## src/rtl/mem_march_bist.sv

```systemverilog
// March C- built-in self test for a single-port synchronous RAM.
// Handshake: start is a level sampled only in IDLE; done pulses once per completed run.
module mem_march_bist #(
    parameter int DATA_WIDTH = 8,
    parameter int ADDR_WIDTH = 4,
    parameter int RAM_DEPTH  = 1 << ADDR_WIDTH
) (
    input  logic                  clk,
    input  logic                  rst_n,
    input  logic                  start,
    output logic                  ram_we,
    output logic [ADDR_WIDTH-1:0] ram_addr,
    output logic [DATA_WIDTH-1:0] ram_wdata,
    input  logic [DATA_WIDTH-1:0] ram_rdata,
    output logic                  busy,
    output logic                  done,
    output logic                  pass,
    output logic [7:0]            err_count,
    output logic [ADDR_WIDTH-1:0] fail_addr,
    output logic [DATA_WIDTH-1:0] fail_data,
    output logic [2:0]            dbg_state
);

    typedef enum logic [2:0] {
        IDLE  = 3'd0,
        M0    = 3'd1,
        M1    = 3'd2,
        M2    = 3'd3,
        M3    = 3'd4,
        M4    = 3'd5,
        M5    = 3'd6,
        DRAIN = 3'd7
    } state_t;

    localparam logic [ADDR_WIDTH-1:0] ADDR_LAST = ADDR_WIDTH'(RAM_DEPTH - 1);
    localparam logic [DATA_WIDTH-1:0] P0 = '0;
    localparam logic [DATA_WIDTH-1:0] P1 = '1;

    state_t                  state, state_n;
    logic [ADDR_WIDTH-1:0]   addr_q, addr_n;
    logic                    wr_q, wr_n;

    // Operation decoded for the upcoming cycle, registered onto the RAM port.
    logic                    op_we, op_rd;
    logic [ADDR_WIDTH-1:0]   op_addr;
    logic [DATA_WIDTH-1:0]   op_data;

    logic                    rd_q;
    logic [DATA_WIDTH-1:0]   exp_q;
    logic                    cmp_vld;
    logic [DATA_WIDTH-1:0]   cmp_exp;
    logic [ADDR_WIDTH-1:0]   cmp_addr;
    logic                    mismatch;
    logic                    accept;

    assign dbg_state = state;
    assign accept    = (state == IDLE) && start;
    assign mismatch  = cmp_vld && (ram_rdata != cmp_exp);

    always_ff @(posedge clk or negedge rst_n) begin
        if (!rst_n) begin
            state  <= IDLE;
            addr_q <= '0;
            wr_q   <= 1'b0;
        end else begin
            state  <= state_n;
            addr_q <= addr_n;
            wr_q   <= wr_n;
        end
    end

    // M1-M4 spend a read cycle then a write cycle on each address; wr_q selects which.
    always_comb begin
        state_n = state;
        addr_n  = addr_q;
        wr_n    = 1'b0;
        unique case (state)
            IDLE: begin
                addr_n = '0;
                if (start) state_n = M0;
            end
            M0: begin
                if (addr_q == ADDR_LAST) begin
                    state_n = M1;
                    addr_n  = '0;
                end else begin
                    addr_n = addr_q + 1'b1;
                end
            end
            M1, M2: begin
                if (!wr_q) begin
                    wr_n = 1'b1;
                end else if (addr_q == ADDR_LAST) begin
                    state_n = (state == M1) ? M2 : M3;
                    addr_n  = (state == M1) ? '0 : ADDR_LAST;
                end else begin
                    addr_n = addr_q + 1'b1;
                end
            end
            M3, M4: begin
                if (!wr_q) begin
                    wr_n = 1'b1;
                end else if (addr_q == '0) begin
                    state_n = (state == M3) ? M4 : M5;
                    addr_n  = ADDR_LAST;
                end else begin
                    addr_n = addr_q - 1'b1;
                end
            end
            M5: begin
                if (addr_q == '0) begin
                    state_n = DRAIN;
                    addr_n  = '0;
                end else begin
                    addr_n = addr_q - 1'b1;
                end
            end
            DRAIN: begin
                state_n = IDLE;
                addr_n  = '0;
            end
            default: begin
                state_n = IDLE;
                addr_n  = '0;
            end
        endcase
    end

    // op_data is the write data in write cycles and the expected read data otherwise.
    always_comb begin
        op_we   = 1'b0;
        op_rd   = 1'b0;
        op_addr = '0;
        op_data = P0;
        unique case (state_n)
            M0: begin
                op_we   = 1'b1;
                op_addr = addr_n;
                op_data = P0;
            end
            M1, M3: begin
                op_we   = wr_n;
                op_rd   = !wr_n;
                op_addr = addr_n;
                op_data = wr_n ? P1 : P0;
            end
            M2, M4: begin
                op_we   = wr_n;
                op_rd   = !wr_n;
                op_addr = addr_n;
                op_data = wr_n ? P0 : P1;
            end
            M5: begin
                op_rd   = 1'b1;
                op_addr = addr_n;
                op_data = P0;
            end
            default: begin
                op_we   = 1'b0;
                op_rd   = 1'b0;
            end
        endcase
    end

    always_ff @(posedge clk or negedge rst_n) begin
        if (!rst_n) begin
            ram_we    <= 1'b0;
            ram_addr  <= '0;
            ram_wdata <= '0;
            rd_q      <= 1'b0;
            exp_q     <= '0;
            busy      <= 1'b0;
            cmp_vld   <= 1'b0;
            cmp_exp   <= '0;
            cmp_addr  <= '0;
        end else begin
            ram_we    <= op_we;
            ram_addr  <= op_addr;
            ram_wdata <= op_we ? op_data : '0;
            rd_q      <= op_rd;
            exp_q     <= op_data;
            busy      <= (state_n != IDLE);
            cmp_vld   <= rd_q;
            cmp_exp   <= exp_q;
            cmp_addr  <= ram_addr;
        end
    end

    // err_count is still zero when the first mismatch of a run arrives.
    always_ff @(posedge clk or negedge rst_n) begin
        if (!rst_n) begin
            done      <= 1'b0;
            pass      <= 1'b0;
            err_count <= '0;
            fail_addr <= '0;
            fail_data <= '0;
        end else begin
            done <= (state == DRAIN);
            if (accept) begin
                pass      <= 1'b0;
                err_count <= '0;
                fail_addr <= '0;
                fail_data <= '0;
            end else begin
                if (mismatch) begin
                    if (err_count != 8'hFF) err_count <= err_count + 8'd1;
                    if (err_count == 8'd0) begin
                        fail_addr <= cmp_addr;
                        fail_data <= ram_rdata;
                    end
                end
                if (state == DRAIN) pass <= (err_count == 8'd0) && !mismatch;
            end
        end
    end

endmodule

```

## config.mk

```make
export PLATFORM = ihp-sg13g2
export DESIGN_NAME = mem_march_bist
export DESIGN_NICKNAME = d
export VERILOG_FILES = /design/src/rtl/mem_march_bist.sv
export SDC_FILE = /design/constraint.sdc
export NUM_CORES = 1
export LEC_CHECK = 0
export BUFFER_PORTS_ARGS = -buffer_cell sg13g2_buf_2
export CORE_ASPECT_RATIO = 1.5
export CORE_MARGIN = 18
export CORE_UTILIZATION = 25
export DETAILED_ROUTE_END_ITERATION = 8
export GPL_ROUTABILITY_DRIVEN = 0
export HOLD_SLACK_MARGIN = 0.03
export PLACE_DENSITY = 0.51
export SYNTH_ARGS = -nofsm -noshare
export SYNTH_HDL_FRONTEND = slang
export SYNTH_SLANG_ARGS = --single-unit
```

## constraint.sdc

```tcl
create_clock -name clk -period 1.57 [get_ports clk]
set_input_delay 0.157 -clock clk [delete_from_list [all_inputs] [get_ports clk]]
set_output_delay 0.157 -clock clk [all_outputs]
set_load 0.01 [all_outputs]
```

## ihp-sg13g2_excerpts/config.mk

```make
# Excerpt of ihp-sg13g2/config.mk
# The design's config.mk overrides what is set with ?=.
export DONT_USE_CELLS += \
sg13g2_lgcp_1 \
sg13g2_sighold \
sg13g2_slgcp_1 \
sg13g2_dfrbp_2
export IO_PLACER_V ?= Metal2
export IO_PLACER_H ?= Metal3
export CORE_MARGIN ?= 17.5
export PLACE_DENSITY ?= 0.65
export MIN_ROUTING_LAYER    ?= Metal2
export MAX_ROUTING_LAYER    ?= Metal5
```

## ihp-sg13g2_excerpts/tech.lef

```lef
# Excerpt of ihp-sg13g2/lef/sg13g2_tech.lef
LAYER Metal1
  TYPE ROUTING ;
  DIRECTION HORIZONTAL ;
  PITCH 0.42 ;
  WIDTH 0.16 ;
END Metal1
LAYER Metal2
  TYPE ROUTING ;
  DIRECTION VERTICAL ;
  PITCH 0.48 ;
  WIDTH 0.20 ;
END Metal2
LAYER Metal3
  TYPE ROUTING ;
  DIRECTION HORIZONTAL ;
  PITCH 0.42 ;
  WIDTH 0.20 ;
END Metal3
LAYER Metal4
  TYPE ROUTING ;
  DIRECTION VERTICAL ;
  PITCH 0.48 ;
  WIDTH 0.20 ;
END Metal4
LAYER Metal5
  TYPE ROUTING ;
  DIRECTION HORIZONTAL ;
  PITCH 0.42 ;
  WIDTH 0.20 ;
END Metal5
# Excerpt of ihp-sg13g2/lef/sg13g2_stdcell.lef
SITE CoreSite
  CLASS CORE ;
  SIZE 0.48 BY 3.78 ;
END CoreSite
```

## ihp-sg13g2_excerpts/setRC.tcl

```tcl
# Excerpt of ihp-sg13g2/setRC.tcl
# Resistance in kohm and capacitance in pF, per um of wire. Final timing uses extracted values instead.
set_layer_rc -layer Metal2 -resistance 2.53519E-03 -capacitance 1.69121E-04
set_layer_rc -layer Metal3 -resistance 1.54329E-03 -capacitance 1.82832E-04
set_layer_rc -layer Metal4 -resistance 6.31424E-04 -capacitance 1.66454E-04
set_layer_rc -layer Metal5 -resistance 6.84051E-04 -capacitance 8.57431E-05
set_wire_rc -signal -resistance 2.07259E-03 -capacitance 1.73072E-04
set_wire_rc -clock -resistance 2.48603E-03 -capacitance 1.44812E-04
```

## ihp-sg13g2_excerpts/cells.lib

```liberty
/* Parts of the Liberty data used for synthesis and timing (excerpt, values as in the source).
   Cells: for some kinds of gate, the type with the most instances after synthesis of the first run.
   Some cells of the worst setup path after layout of the first run are included. Delay tables are
   given for some arcs of that path. Everything else is left out. */
/* ihp-sg13g2/lib/sg13g2_stdcell_typ_1p20V_25C.lib */
library (sg13g2_stdcell_typ_1p20V_25C) {
  delay_model : table_lookup;
  capacitive_load_unit (1,pf);
  leakage_power_unit : "1pW";
  time_unit : "1ns";
  voltage_unit : "1V";
  nom_temperature : 25;
  nom_voltage : 1.2;
  operating_conditions (sg13g2_stdcell_typ_1p20V_25C) {
    process : 1;
    temperature : 25;
    voltage : 1.2;
  }
  lu_table_template (TIMING_DELAY_7x7ds1) {
    variable_1 : input_net_transition;
    variable_2 : total_output_net_capacitance;
  }
  cell (sg13g2_and2_1) {
    area : 9.072;
    pin (X) {
      direction : "output";
      function : "(A*B)";
      timing () {
        related_pin : "B";
        timing_sense : positive_unate;
        timing_type : combinational;
        cell_rise (TIMING_DELAY_7x7ds1) {
          index_1 ("0.0186, 0.0966, 0.174, 0.3294, 0.6408, 1.263, 2.5074");
          index_2 ("0.001, 0.0234, 0.039, 0.0648, 0.108, 0.18, 0.3");
          values ( \
            "0.0708644, 0.139707, 0.183297, 0.254913, 0.374553, 0.573992, 0.906072", \
            "0.101782, 0.171414, 0.21506, 0.286705, 0.406499, 0.60576, 0.938076", \
            "0.12286, 0.19369, 0.237393, 0.309169, 0.428788, 0.628273, 0.960245", \
            "0.153264, 0.226618, 0.270243, 0.341977, 0.461873, 0.661303, 0.993491", \
            "0.194895, 0.275986, 0.319144, 0.390797, 0.510158, 0.709518, 1.04161", \
            "0.249501, 0.343695, 0.388548, 0.460117, 0.57928, 0.778562, 1.11102", \
            "0.321032, 0.436225, 0.485923, 0.559083, 0.679413, 0.879465, 1.2122" \
          );
        }
      }
    }
    pin (A) {
      direction : "input";
      capacitance : 0.00254256;
      rise_capacitance : 0.00254437;
      fall_capacitance : 0.00254074;
    }
    pin (B) {
      direction : "input";
      capacitance : 0.00253612;
      rise_capacitance : 0.0025895;
      fall_capacitance : 0.00248274;
    }
  }
  cell (sg13g2_buf_1) {
    area : 7.2576;
    cell_leakage_power : 110.317;
    pin (X) {
      direction : "output";
      function : "A";
    }
    pin (A) {
      direction : "input";
      capacitance : 0.00226339;
      rise_capacitance : 0.00229273;
      fall_capacitance : 0.00223405;
    }
  }
  cell (sg13g2_dfrbpq_1) {
    area : 48.9888;
    cell_leakage_power : 510.516;
    pin (Q) {
      direction : "output";
      function : "IQ";
    }
    pin (CLK) {
      direction : "input";
      capacitance : 0.00276968;
      rise_capacitance : 0.00296935;
      fall_capacitance : 0.00253673;
    }
    pin (D) {
      direction : "input";
      capacitance : 0.00141962;
      rise_capacitance : 0.00140953;
      fall_capacitance : 0.00142972;
    }
    pin (RESET_B) {
      direction : "input";
      capacitance : 0.00508666;
      rise_capacitance : 0.00509659;
      fall_capacitance : 0.00507838;
    }
    ff (IQ,IQN) {
      clear : "RESET_B'";
      clocked_on : "CLK";
      next_state : "D";
    }
  }
  cell (sg13g2_mux2_1) {
    area : 18.144;
    cell_leakage_power : 246.339;
    pin (X) {
      direction : "output";
      function : "(!S*A0)+(S*A1)";
    }
    pin (A0) {
      direction : "input";
      capacitance : 0.00278055;
      rise_capacitance : 0.00282301;
      fall_capacitance : 0.00273808;
    }
    pin (A1) {
      direction : "input";
      capacitance : 0.00288461;
      rise_capacitance : 0.0029269;
      fall_capacitance : 0.00284232;
    }
    pin (S) {
      direction : "input";
      capacitance : 0.00505031;
      rise_capacitance : 0.00509659;
      fall_capacitance : 0.00500403;
    }
  }
  cell (sg13g2_nor2b_1) {
    area : 9.072;
    cell_leakage_power : 130.258;
    pin (Y) {
      direction : "output";
      function : "!(A+!B_N)";
    }
    pin (A) {
      direction : "input";
      capacitance : 0.00292348;
      rise_capacitance : 0.00299738;
      fall_capacitance : 0.00284958;
    }
    pin (B_N) {
      direction : "input";
      capacitance : 0.00226593;
      rise_capacitance : 0.00229613;
      fall_capacitance : 0.00223574;
    }
  }
  cell (sg13g2_nor4_1) {
    area : 10.8864;
    pin (Y) {
      direction : "output";
      function : "!(A+B+C+D)";
      timing () {
        related_pin : "B";
        timing_sense : negative_unate;
        timing_type : combinational;
        cell_rise (TIMING_DELAY_7x7ds1) {
          index_1 ("0.0186, 0.0966, 0.174, 0.3294, 0.6408, 1.263, 2.5074");
          index_2 ("0.001, 0.0234, 0.039, 0.0648, 0.108, 0.18, 0.3");
          values ( \
            "0.110973, 0.377816, 0.561058, 0.863887, 1.37066, 2.21586, 3.62286", \
            "0.136035, 0.404107, 0.587948, 0.891238, 1.39861, 2.24406, 3.65119", \
            "0.152795, 0.425111, 0.609337, 0.912966, 1.42021, 2.26533, 3.6744", \
            "0.176436, 0.465207, 0.650311, 0.954239, 1.46609, 2.30749, 3.71512", \
            "0.20601, 0.536736, 0.730395, 1.03846, 1.54689, 2.39279, 3.80151", \
            "0.242056, 0.649116, 0.865109, 1.19216, 1.71385, 2.56176, 3.97013", \
            "0.303205, 0.820733, 1.07775, 1.44935, 2.01475, 2.89457, 4.31428" \
          );
        }
      }
    }
    pin (A) {
      direction : "input";
      capacitance : 0.00298675;
      rise_capacitance : 0.0029524;
      fall_capacitance : 0.00302109;
    }
    pin (B) {
      direction : "input";
      capacitance : 0.003003;
      rise_capacitance : 0.00299387;
      fall_capacitance : 0.00301212;
    }
    pin (C) {
      direction : "input";
      capacitance : 0.00297233;
      rise_capacitance : 0.00298617;
      fall_capacitance : 0.00295848;
    }
    pin (D) {
      direction : "input";
      capacitance : 0.00283259;
      rise_capacitance : 0.00292446;
      fall_capacitance : 0.00274073;
    }
  }
  cell (sg13g2_o21ai_1) {
    area : 9.072;
    cell_leakage_power : 126.64;
    pin (Y) {
      direction : "output";
      function : "!((A1+A2)*B1)";
    }
    pin (A1) {
      direction : "input";
      capacitance : 0.00337155;
      rise_capacitance : 0.00346418;
      fall_capacitance : 0.00327892;
    }
    pin (A2) {
      direction : "input";
      capacitance : 0.0033406;
      rise_capacitance : 0.00352754;
      fall_capacitance : 0.00315366;
    }
    pin (B1) {
      direction : "input";
      capacitance : 0.00320963;
      rise_capacitance : 0.00329962;
      fall_capacitance : 0.00311964;
    }
  }
}
```

; Yosys cells after proc, flatten, opt, wreduce, memory -nomap -nowiden
; Cells that the tools add are included.
[word_totals]
reg_bits = 66
output_inout_bits = 39
input_bits = 11
[op_classes]
eq_ne = 16
n_mux = 38
n_reduce_logical = 23
n_addsub = 3
[op_table]
columns = cell, count
row1 = $mux 8, 9
row2 = $mux 4, 11
row3 = $mux 3, 8
row4 = $eq 3x3->1 const B, 7
row5 = $pmux 4 s5, 1
row6 = $pmux 3 s6, 1
row7 = $pmux 8 s2, 1
row8 = $eq 3x2->1 const B, 4
row9 = $reduce_or 2->1, 5
row10 = $add 8x1->8 const B, 1
row11 = $logic_not 8->1, 1
row12 = $ne 8x8->1, 1
row13 = $ne 8x8->1 const B, 1
row14 = $reduce_bool 2->1, 4
row15 = $reduce_or 4->1, 2
row16 = $eq 3x1->1 const B, 2
row17 = $reduce_or 6->1, 1
row18 = $add 4x1->4 const B, 1
row19 = $eq 4x4->1 const B, 1
row20 = $logic_not 4->1, 1
row21 = $mux 1, 4
row22 = $pmux 1 s2, 2
row23 = $reduce_and 2->1, 2
row24 = $sub 4x1->4 const B, 1
row25 = other kinds (5), 8

; Logic depth before layout (Yosys ltp)
; Gate-level depths: netlist of the first run.
[depth]
word_depth = 9
ltp_mapped = 7

; Worst setup path before layout of the first run
; Ideal clock, no wire load.
[synth_path]
kind = register -> register
startpoint = reg err_count[1]
endpoint = reg fail_addr[0]
path_stages_with_launch = 7
slack_ns = 0.366
setup_ns = 0.124
t_arrival_ns = 1.079
t_required_ns = 1.446
path_cell_list = dfrbpq_1 nor4_1 and2_1 nand4_1 buf_8 mux2_1 nor2b_1
[synth_via]
elab_chain_len = 3
[synth_rtl]
columns = element, line
row1 = "start, declared", 18  ; output logic [7:0] err_count,
row2 = "start signal, assigned", 206  ; if (err_count != 8'hFF) err_count <= err_count + 8'd1;
row3 = $logic_not 8->1, 207  ; if (err_count == 8'd0) begin
row4 = $reduce_bool 2->1 (no source line), --
row5 = $reduce_and 2->1 (no source line), --
row6 = "end signal, assigned", 208  ; fail_addr <= cmp_addr;
row7 = "end, declared", 19  ; output logic [ADDR_WIDTH-1:0] fail_addr,
; No other way between the ends.
; A chain may end at the register's enable or synchronous reset.

; Final worst setup path of the first run
; Ends and elaborated chain as after synthesis.

; Use of the excerpt's cells after synthesis of the first run
[synth_cell_usage]
columns = cell_type, count, area_um2
row1 = dfrbpq_1, 41, 2008.5
row2 = buf_1, 19, 137.9
row3 = nor2b_1, 18, 163.3
row4 = o21ai_1, 16, 145.2
row5 = mux2_1, 15, 272.2
row6 = and2_1, 8, 72.6
row7 = nor4_1, 4, 43.5
row8 = other types (21), 103, 1023.2
row9 = all cells, 224, 3866.4

; Slew, load and delay along the final worst setup path of the first run
; Loads are pin plus wire capacitance. Wire resistance can move a delay away from a plain table lookup.
[layout_path_start]
kind = register -> register
launch_clk_at_ns = 0.1682
[layout_arcs]
columns = cell_type, arc, edge_in_out, wire_delay_in_ns, in_slew_ns, load_pF, arc_delay_ns
row1 = dfrbpq_1, CLK->Q, rise->fall, 0.0000, 0.0281, 0.0254, 0.2180
row2 = nor4_1, B->Y, fall->rise, 0.0001, 0.0835, 0.0050, 0.1800
row3 = and2_1, B->X, rise->rise, 0.0001, 0.1482, 0.0114, 0.1485
row4 = nand4_1, D->Y, rise->fall, 0.0001, 0.0601, 0.0266, 0.3016
row5 = buf_8, A->X, fall->fall, 0.0005, 0.3150, 0.0521, 0.1772
row6 = mux2_1, S->X, fall->rise, 0.0008, 0.0452, 0.0030, 0.1331
row7 = nor2b_1, B_N->Y, rise->rise, 0.0000, 0.0329, 0.0031, 0.0906
[layout_capture]
t_arrival_ns = 1.4188
t_required_ns = 1.6133
slack_ns = 0.1945

==> impl_metrics.csv, run 1 <==
group,metric,value,unit
outcome,status,"finished clean",
clocking,numCtsBuffers,9,
grt,grt_max_degree,9,
clocking,htree_levels,3,
worst_setup_path,worstPathArrival,1.42,ns
sta,min_period,1.38,ns
sta,skew,0.00173,ns
floorplan,core_area,15300,um^2
grt,antenna_found_initial,0,
layout,multiInputGateArea,1660,um^2
layout,drive_gt1_share,21.1,%
route,ant_nets,0,
floorplan,die_y,188,um
clocking,cts_tree,"built",
sta,drv_slew,0,
floorplan,ios,50,
sta,hold_viol_final,0,
layout,diodes,0,
synth,synth_seq_area_share,51.9,%
layout,area_growth,19.9,%
pwr,powerDensity,604,nW/um^2
worst_setup_path,crit_family,"simple AND/OR/NAND/NOR gates",
worst_setup_path,cp_cell_sequence,"nor4_1, and2_1, nand4_1, buf_8, mux2_1, nor2b_1",
route,first_pass_iters,4,
min_path,hold_class,"in2async",
route,via_per_inst,5.96,
layout,regArea,2010,um^2
route,wl_metal4,94,um
clocking,postCtsSetupBuffers,0,
worst_setup_path,cpMaxStageDelayCell,"nand4_1",
grt,globalRoute.totalOverflow,0,
synth,syn_nets,235,
pwr,total_leakage_power,686,nW
sta,timing.setup.tns,0,ns
route,routed_wl,7860,um
synth,yosys-top-cells-count,"dfrbpq_1 (41), buf_1 (19), nor2b_1 (18)",
worst_setup_path,cp_data_required_time,1.61,ns
sta,tightest_slew,0.315,ns
route,wl_metal2,4780,um
sta,hold_ws,0.172,ns
route,drc,0,
floorplan,die_x,138,um
worst_setup_path,crit_buf_inv,1,
worst_setup_path,crit_path_max_fanout,8,
placed_design,numPortBuffers,49,
synth,ys_ff_latch,41,
layout,final_nets,305,
placed_design,dp_hpwl,6370,um
route,drt_iter0_markers,98,
sta,finalSetupViolCount,0,
synth,synth_top_area_share,51.9,%
route,wl_per_cell,26.3,um
floorplan,start_util,25.2,%
pwr,power.total,2.80,mW
grt,grt_pass1_vias,1780,
pwr,ir_drop,0.00271,V
sta,drv_fanout,0,
route,wl_metal3,2990,um
worst_setup_path,cp_slowest_stage_delay,0.30,ns
synth,syn_inst,224,
synth,yosys.area.top_type,"dfrbpq_1",
clocking,clk_latency,0.17,ns
grt,grt_use_total,4.28,%
sta,max_slew_margin,87.4,%
clocking,cts-resized-gates,0,
worst_setup_path,crit_type,"reg2reg",
clocking,cts.sink_count,41,
layout,fill_cells,1051,
clocking,hold_buffers,0,
floorplan,rows,40,
worst_setup_path,cp-start-kind,"flop",
worst_setup_path,critPathCaptureType,"flop",
floorplan,dieArea,25900,um^2
sta,rsz0062_at_grt,"no",
clocking,cts.clk_slew.worst_paths,0.03,ns
grt,grt_pass1_wl,12400,um
synth,syn_area_per_cell,17.3,um^2
route,vias,1782,
synth,ys_top_cells_by_area,"dfrbpq_1 (52%), mux2_1 (7.0%), nor2b_1 (4.2%), o21ai_1 (3.8%), buf_1 (3.6%)",
synth,syn_area,3870,um^2
synth,synth_warnings,1,
flow_run,maxCapViolCount,0,
synth,ys.flop_type,"dfrbpq_1",
clocking,cts_root_buffer,"buf_8",
synth,ys_types,28,
clocking,clock_path_buffers,2,
sta,period_share,87.6,%
synth,synth_most_common_cell,"dfrbpq_1",
floorplan,tap_cells,0,
sta,clock.fmax,0.727,GHz
## cell usage in the layout, fill, tap and decap left out
cell	Yosys	final
a21o_1	4	4
a21oi_1	9	9
a221oi_1	1	1
a22oi_1	2	2
and2_1	8	8
and3_1	7	7
and4_1	2	2
buf_1	19	27
buf_2	0	51
buf_8	1	10
dfrbpq_1	41	41
inv_1	7	14
mux2_1	15	15
mux2_2	2	2
nand2_1	9	9
nand2b_1	10	10
nand3_1	8	8
nand3b_1	3	3
nand4_1	10	10
nor2_1	13	13
nor2b_1	18	18
nor3_1	7	7
nor4_1	4	4
o21ai_1	16	16
or2_1	2	2
or3_1	2	2
or4_1	2	2
xnor2_1	1	1
xor2_1	1	1
## stage by stage
step           util [%]  instance area, um^2  worst slack (ns)  instances
2_1_floorplan         -                 3870             0.366        224
3_3_place_gp       28.6                 4390             0.177        283
3_5_place_dp       28.6                 4390             0.181        283
4_1_cts            30.3                 4640             0.169        299
5_1_grt            30.3                 4640            0.0311        299
6_report           30.3                 4640             0.195        299
## path summary, 6_finish.rpt
kind | from | to | slack, ns | cells past startpoint
hold / removal | rst_n | fail_data[2] | 0.17 | 1
max in group asynchronous | rst_n | busy | 0.89 | 3
min in group clk | exp_q[6] | cmp_exp[6] | 0.19 | 0
setup / recovery | err_count[1] | fail_addr[0] | 0.19 | 6
hold reg to reg | exp_q[6] | cmp_exp[6] | 0.19 | 0
setup reg to reg | err_count[1] | fail_addr[0] | 0.19 | 6
## report_power, final
part,total (mW),internal [mW],switching [mW]
clock network,0.711,0.434,0.276
logic,0.394,0.235,0.159
registers,1.69,1.61,0.0840
## cells by family (layout without fill, tap and decap cells)
logic type,count (synthesis),count (layout),synth area share (%)
xor+xnor,2,2,0.751
buf+inv,27,102,5.16
compound gates,32,32,8.12
flops,41,41,51.9
simple gates,105,105,26.0
mux,17,17,8.07
## worst reg2reg max path, stage delays in order, from the launching register on
cell and delay (ns):
dfrbpq_1 0.22, nor4_1 0.18, and2_1 0.15, nand4_1 0.30
buf_8 0.18, mux2_1 0.13, nor2b_1 0.09
## layer usage
metal | track usage (%) | up-vias | part of all wire (%)
Metal1 | - | 957 | -
Metal2 | 12.3 | 797 | 61
Metal3 | 5.65 | 28 | 38
Metal4 | 0 | 0 | 1.2
Metal5 | 0 | - | 0
## registers in the layout, indices dropped and copies added, names as in the netlist, 3 cells and up
| name | count |
|---|---|
| addr_q | 3 |
| cmp_addr | 4 |
| dbg_state | 3 |
| err_count | 8 |
| fail_addr | 4 |
| fail_data | 8 |
## layout make-up
type | instances | share of cell area [%]
inverter | 7 | 0.822
clock inverter | 7 | 0.822
multi-input combinational | 156 | 35.8
sequential | 41 | 43.3
timing repair buffer | 79 | 14.7
clock buffer | 9 | 4.58
Note: power is estimated with default switching activity, not from simulation.
==> run 2, diff against run 1 <==
--- a/config.mk
+++ b/config.mk
@@ -5,6 +5,7 @@
 export SDC_FILE = /design/constraint.sdc
 export NUM_CORES = 1
 export LEC_CHECK = 0
+export ABC_AREA = 1
 export BUFFER_PORTS_ARGS = -buffer_cell sg13g2_buf_2
 export CORE_ASPECT_RATIO = 1.5
 export CORE_MARGIN = 18
==> impl_metrics.csv, run 2 <==
group,metric,value,unit
sta,drv_slew,0,
floorplan,die_y,185,um
synth,ys_types,21,
worst_setup_path,cp-start-kind,"flop",
grt,antenna_found_initial,0,
clocking,htree_levels,3,
layout,diodes,0,
sta,timing.setup.tns,0,ns
route,first_pass_iters,4,
layout,largest_registers,"err_count x8, fail_data x8",
synth,syn_inst,249,
route,wl_metal2,4780,um
pwr,power.total,2.42,mW
synth,synth_most_common_cell,"nand2_1",
sta,skew,0.00297,ns
clocking,clk_latency,0.17,ns
sta,finalSetupViolCount,0,
route,drt_iter0_markers,91,
layout,area_growth,19.8,%
flow_run,maxCapViolCount,0,
clocking,cts-resized-gates,0,
worst_setup_path,cp_slowest_stage_delay,0.24,ns
min_path,hold_class,"in2reg",
sta,max_slew_margin,89.2,%
placed_design,dp_hpwl,6340,um
grt,use_metal3,5.78,%
synth,syn_area,3690,um^2
route,routed_wl,7790,um
synth,synth-simple-area-share,35.0,%
layout,mostFrequentLayoutCells,"nand2_1 (64), buf_2 (49), dfrbpq_1 (41), nand3_1 (34), inv_1 (30)",
route,vias,1772,
sta,rsz0062_at_grt,"no",
worst_setup_path,startpoint,"dbg_state[1]",
sta,min_period,1.25,ns
worst_setup_path,crit_type,"reg2reg",
worst_setup_path,cp_cell_sequence,"nor2_1, nand3_1, inv_1, nor2_2, buf_1, nand2_1, nand2_1",
synth,syn_nets,260,
worst_setup_path,reg2reg_depth,7,
synth,synth_comb_area_leader,"simple AND/OR/NAND/NOR gates",
floorplan,start_util,25.3,%
worst_setup_path,reg2reg_from,"dbg_state[1]",
clocking,cts.sink_count,41,
synth,yosys.area.top_type,"dfrbpq_1",
sta,drv_fanout,0,
clocking,cts_tree,"built",
synth,synth_seq_area_share,54.5,%
synth,ys_ff_latch,41,
grt,grt_pass1_vias,1793,
route,wl_metal3,2880,um
synth,synth_warnings,1,
clocking,hold_buffers,0,
placed_design,numPortBuffers,49,
sta,tightest_slew,0.271,ns
route,ant_nets,0,
synth,ys.flop_type,"dfrbpq_1",
synth,synth_compound_area_share,3.89,%
route,wl_per_cell,24.4,um
layout,drive_gt1_share,20.1,%
grt,grt_max_degree,9,
layout,layout_commonest_cell,"nand2_1",
outcome,status,"finished clean",
worst_setup_path,crit_path_max_fanout,8,
layout,fill_cells,1038,
route,drc,0,
layout,final_nets,325,
clocking,numCtsBuffers,9,
worst_setup_path,cp_data_required_time,1.63,ns
floorplan,die_x,135,um
clocking,cts_root_buffer,"buf_8",
sta,clock.fmax,0.799,GHz
grt,grtUsagemetal4,0,%
worst_setup_path,cpMaxStageDelayCell,"nand3_1",
route,via_per_inst,5.55,
floorplan,ios,50,
clocking,cts.clk_slew.worst_paths,0.03,ns
worst_setup_path,reg2reg_setup_slack,0.32,ns
clocking,postCtsSetupBuffers,0,
synth,yosys-top-cells-count,"nand2_1 (64), dfrbpq_1 (41), nand3_1 (34)",
floorplan,core_area,14600,um^2
synth,syn_area_per_cell,14.8,um^2
floorplan,tap_cells,0,
grt,use_metal2,13.4,%
pwr,ir_drop,0.00284,V
worst_setup_path,worstPathArrival,1.31,ns
pwr,total_leakage_power,646,nW
sta,period_share,79.7,%
synth,synth_xor_xnor_area_share,0.787,%
synth,synth_top_area_share,54.5,%
floorplan,rows,39,
grt,busiest_layer,"Metal2",
grt,globalRoute.totalOverflow,0,
worst_setup_path,worstReg2RegEnd,"fail_data[7]",
worst_setup_path,path_common_cell,"nand2_1",
floorplan,dieArea,25000,um^2
worst_setup_path,crit_path_end,"fail_data[7]",
grt,grt_pass1_wl,12200,um
grt,grt_use_total,4.58,%
sta,hold_viol_final,0,
synth,synth_mux_area_share,0,%
route,wl_metal4,131,um
pwr,powerDensity,549,nW/um^2
synth,ys_top_cells_by_area,"dfrbpq_1 (54%), nand2_1 (13%), nand3_1 (8.4%), nor2_1 (4.7%), inv_1 (3.4%)",
clocking,clock_path_buffers,2,
worst_setup_path,critPathCaptureType,"flop",
-- run 2: power breakdown --
group	switching (mW)	total [mW]	internal, mW
Sequential	0.0402	1.50	1.46
Clock	0.284	0.719	0.434
Combinational	0.114	0.200	0.0865
Total	0.438	2.42	1.99
-- run 2: through the flow --
stage                     util, %  cells  hold slack, ns  setup WS (ns)  instance area, um^2
after global placement       28.6    303           0.186          0.262                 4170
after floorplan                 -    249           0.184          0.524                 3690
final                        30.3    319           0.163          0.318                 4420
after CTS                    30.3    319           0.153          0.261                 4420
after global routing         30.3    319           0.158         0.0987                 4420
after detailed placement     28.6    303           0.184          0.271                 4170
-- run 2: area by class of cell --
class                      count  area [um^2]  share of cell area [%]
multi-input combinational    173         1460                    33.2
sequential                    41         2010                    45.5
timing repair buffer          66          568                    12.9
clock inverter                 7         38.1                   0.863
inverter                      23          125                    2.83
clock buffer                   9          212                    4.81
-- run 2: critical path, delay by kind of cell (launching register included) --
family | cells | cell delay, ns
buffers and inverters | 2 | 0.34
flip-flops | 1 | 0.23
AND/OR/NAND/NOR | 5 | 0.57
-- run 2: worst min path at each step --
stage	start	endpoint	slack, ns	cells past startpoint
global placement	exp_q[6]	cmp_exp[6]	0.19	0
floorplan	exp_q[6]	cmp_exp[6]	0.18	0
finish	ram_rdata[3]	fail_data[3]	0.16	3
CTS	ram_rdata[4]	fail_data[4]	0.15	3
global route	ram_rdata[5]	fail_data[5]	0.16	3
detailed placement	rd_q	cmp_vld	0.18	0
-- run 2: logic make-up after synthesis --
family	Yosys count
xor+xnor	2
buf+inv	35
flops	41
compound gates	15
simple gates	156
-- run 2: per-layer routing --
layer   vias to the layer above  share of wire [%]
Metal1                      980                  -
Metal2                      773                 61
Metal3                       19                 37
Metal4                        0                1.7
Metal5                        -                  0
==> run 3, diff against run 2 <==
--- a/config.mk
+++ b/config.mk
@@ -5,7 +5,7 @@
 export SDC_FILE = /design/constraint.sdc
 export NUM_CORES = 1
 export LEC_CHECK = 0
-export ABC_AREA = 1
+export ABC_AREA = 0
 export BUFFER_PORTS_ARGS = -buffer_cell sg13g2_buf_2
 export CORE_ASPECT_RATIO = 1.5
 export CORE_MARGIN = 18
==> constraint.sdc (replaced) <==
create_clock -name clk -period 1.2 [get_ports clk]
set_input_delay 0.12 -clock clk [delete_from_list [all_inputs] [get_ports clk]]
set_output_delay 0.12 -clock clk [all_outputs]
set_load 0.01 [all_outputs]
==> impl_metrics.csv, run 3 (same netlist as run 1, synthesis figures left out) <==
group,metric,value,unit
outcome,status,"finished clean",
layout,drive_gt1_share,24.2,%
clocking,cts.clk_slew.worst_paths,0.03,ns
min_path,hold_path_depth,3,
grt,grt_pass1_vias,1832,
layout,largest_registers,"err_count x8, fail_data x8",
route,routed_wl,8260,um
layout,layout_commonest_cell,"buf_2",
placed_design,dp_hpwl,6590,um
floorplan,die_x,138,um
sta,drv_slew,0,
pwr,internal_power,3.04,mW
sta,skew,0.00255,ns
pwr,pwr-share-clk,24.9,%
grt,grt_max_degree,9,
placed_design,numPortBuffers,49,
layout,diodes,0,
worst_setup_path,cp_data_required_time,1.26,ns
worst_setup_path,critPathCaptureType,"flop",
sta,finalSetupViolCount,0,
clocking,cts_root_buffer,"buf_8",
worst_setup_path,cp_slowest_stage_delay,0.25,ns
layout,area_growth,26.3,%
layout,fill_cells,1025,
pwr,combPwrFrac,16.7,%
layout,utilization,31.9,%
worst_setup_path,crit_family,"simple AND/OR/NAND/NOR gates",
floorplan,start_util,25.2,%
clocking,numCtsBuffers,9,
layout,fin_area,4880,um^2
pwr,powerDensity,768,nW/um^2
clocking,cts.sink_count,41,
worst_setup_path,cp_cell_sequence,"buf_2, and3_2, and2_1, nand4_1, or4_1, nand2_1",
sta,max_slew_margin,87.4,%
pwr,p_switching,0.709,mW
floorplan,ios,50,
route,drc,0,
worst_setup_path,worstReg2RegEnd,"err_count[5]",
route,wl_metal2,5170,um
worst_setup_path,cpMaxStageDelayCell,"or4_1",
sta,hold_viol_final,0,
route,first_pass_iters,4,
worst_setup_path,cp-start-kind,"flop",
pwr,total_leakage_power,677,nW
flow_run,maxCapViolCount,0,
grt,antenna_found_initial,0,
placed_design,dpl_cell_area,4520,um^2
sta,drv_fanout,0,
route,ant_nets,0,
grt,globalRoute.totalOverflow,0,
floorplan,die_y,188,um
worst_setup_path,reg2reg_setup_slack,0.06,ns
grt,grt_use_total,4.40,%
min_path,hp-start,"start",
worst_setup_path,reg2reg_from,"err_count[0]",
floorplan,tap_cells,0,
sta,clock.fmax,0.878,GHz
min_path,holdPathEnd,"busy",
worst_setup_path,crit_buf_inv,1,
clocking,hold_buffers,0,
min_path,hold_class,"in2reg",
worst_setup_path,crit_type,"reg2reg",
route,wl_metal4,86,um
pwr,switching_share,18.9,%
worst_setup_path,crit_path_max_fanout,5,
clocking,clock_path_buffers,2,
sta,tightest_slew,0.315,ns
worst_setup_path,reg2reg_depth,6,
route,via_per_inst,5.75,
clocking,clk_latency,0.17,ns
floorplan,dieArea,25900,um^2
route,wl_per_cell,25.7,um
pwr,power.share.sequential,58.4,%
pwr,ir_drop,0.00442,V
route,wl_metal3,3010,um
worst_setup_path,worstPathArrival,1.19,ns
route,vias,1851,
route,drt_iter0_markers,72,
floorplan,core_area,15300,um^2
floorplan,rows,40,
layout,final_nets,328,
layout,mostFrequentLayoutCells,"buf_2 (57), buf_1 (42), dfrbpq_1 (40), o21ai_1 (16), nor2b_1 (16)",
sta,min_period,1.14,ns
clocking,htree_levels,3,
grt,grt_pass1_wl,12600,um
clocking,cts_tree,"built",
sta,period_share,94.9,%
==> run 3: changes by cell type in the layout (fill, tap and decap cells not counted), moves of 8 or more <==
cell | before | now
nand2_1 | 64 | 9
nand3_1 | 34 | 8
buf_1 | 17 | 42
inv_1 | 30 | 14
mux2_1 | 0 | 15
nor2_1 | 24 | 12
nor2b_1 | 5 | 16
and2_1 | 0 | 8
buf_2 | 49 | 57
==> run 3: worst reg2reg max path, stage delays in order (launching register included) <==
cell and delay (ns):
dfrbpq_1 0.19, buf_2 0.11, and3_2 0.15, and2_1 0.09, nand4_1 0.20, or4_1 0.25
nand2_1 0.04
==> run 3: worst max-delay path by stage <==
stage	from	to	depth (start not counted)	slack (ns)
floorplan	err_count[1]	fail_addr[0]	6	0.02
global placement	err_count[4]	fail_data[5]	6	-0.05
detailed placement	err_count[4]	fail_addr[2]	6	-0.05
CTS	err_count[4]	fail_addr[1]	7	0.01
global route	err_count[3]	err_count[7]	6	-0.005
finish	err_count[0]	err_count[5]	6	0.06
==> run 3: final cells by class <==
type / instances / area, um^2 / share of cell area (%)
Timing Repair Buffer: 102 / 893 / 18.3
Clock buffer: 9 / 212 / 4.35
Clock inverter: 7 / 38.1 / 0.780
Inverter: 7 / 38.1 / 0.780
Multi-Input combinational cell: 156 / 1690 / 34.6
Sequential cell: 41 / 2010 / 41.2
==> run 3: metrics by stage <==
stage | total power [mW] | hold WS (ns) | cells | worst slack, ns | TNS, ns
final | 3.75 | 0.155 | 322 | 0.0613 | 0
after floorplan | 2.50 | 0.184 | 224 | 0.0213 | 0
after CTS | 3.75 | 0.148 | 318 | 0.0135 | 0
after detailed placement | 2.79 | 0.184 | 300 | -0.0480 | -0.397
after global placement | 2.79 | 0.184 | 300 | -0.0525 | -0.446
after global routing | 3.91 | 0.156 | 322 | -0.00466 | -0.00466
==> run 3: timing repair <==
action                     4_1_cts  5_1_grt
setup endpoints to repair       11       17
resized for setup                0       13
setup buffers                    2        4
pin swaps                        0        4
==> run 3: power by group through the flow <==
| stage | Combinational (mW) | Clock, mW | Sequential [mW] |
|---|---|---|---|
| 2_1_floorplan | 0.253 | 0 | 2.25 |
| 3_3_place_gp | 0.591 | 0 | 2.20 |
| 3_5_place_dp | 0.595 | 0 | 2.20 |
| 4_1_cts | 0.601 | 0.964 | 2.18 |
| 5_1_grt | 0.682 | 1.01 | 2.21 |
| 6_report | 0.627 | 0.933 | 2.19 |
==> run 3: routing by layer <==
layer | global-route usage, % | share of wire (%) | vias to the layer above
Metal2 | 12.7 | 63 | 817
Metal3 | 5.84 | 36 | 30
Metal4 | 0 | 1.0 | 0
Metal5 | 0 | 0 | -
Metal1 | - | - | 1004
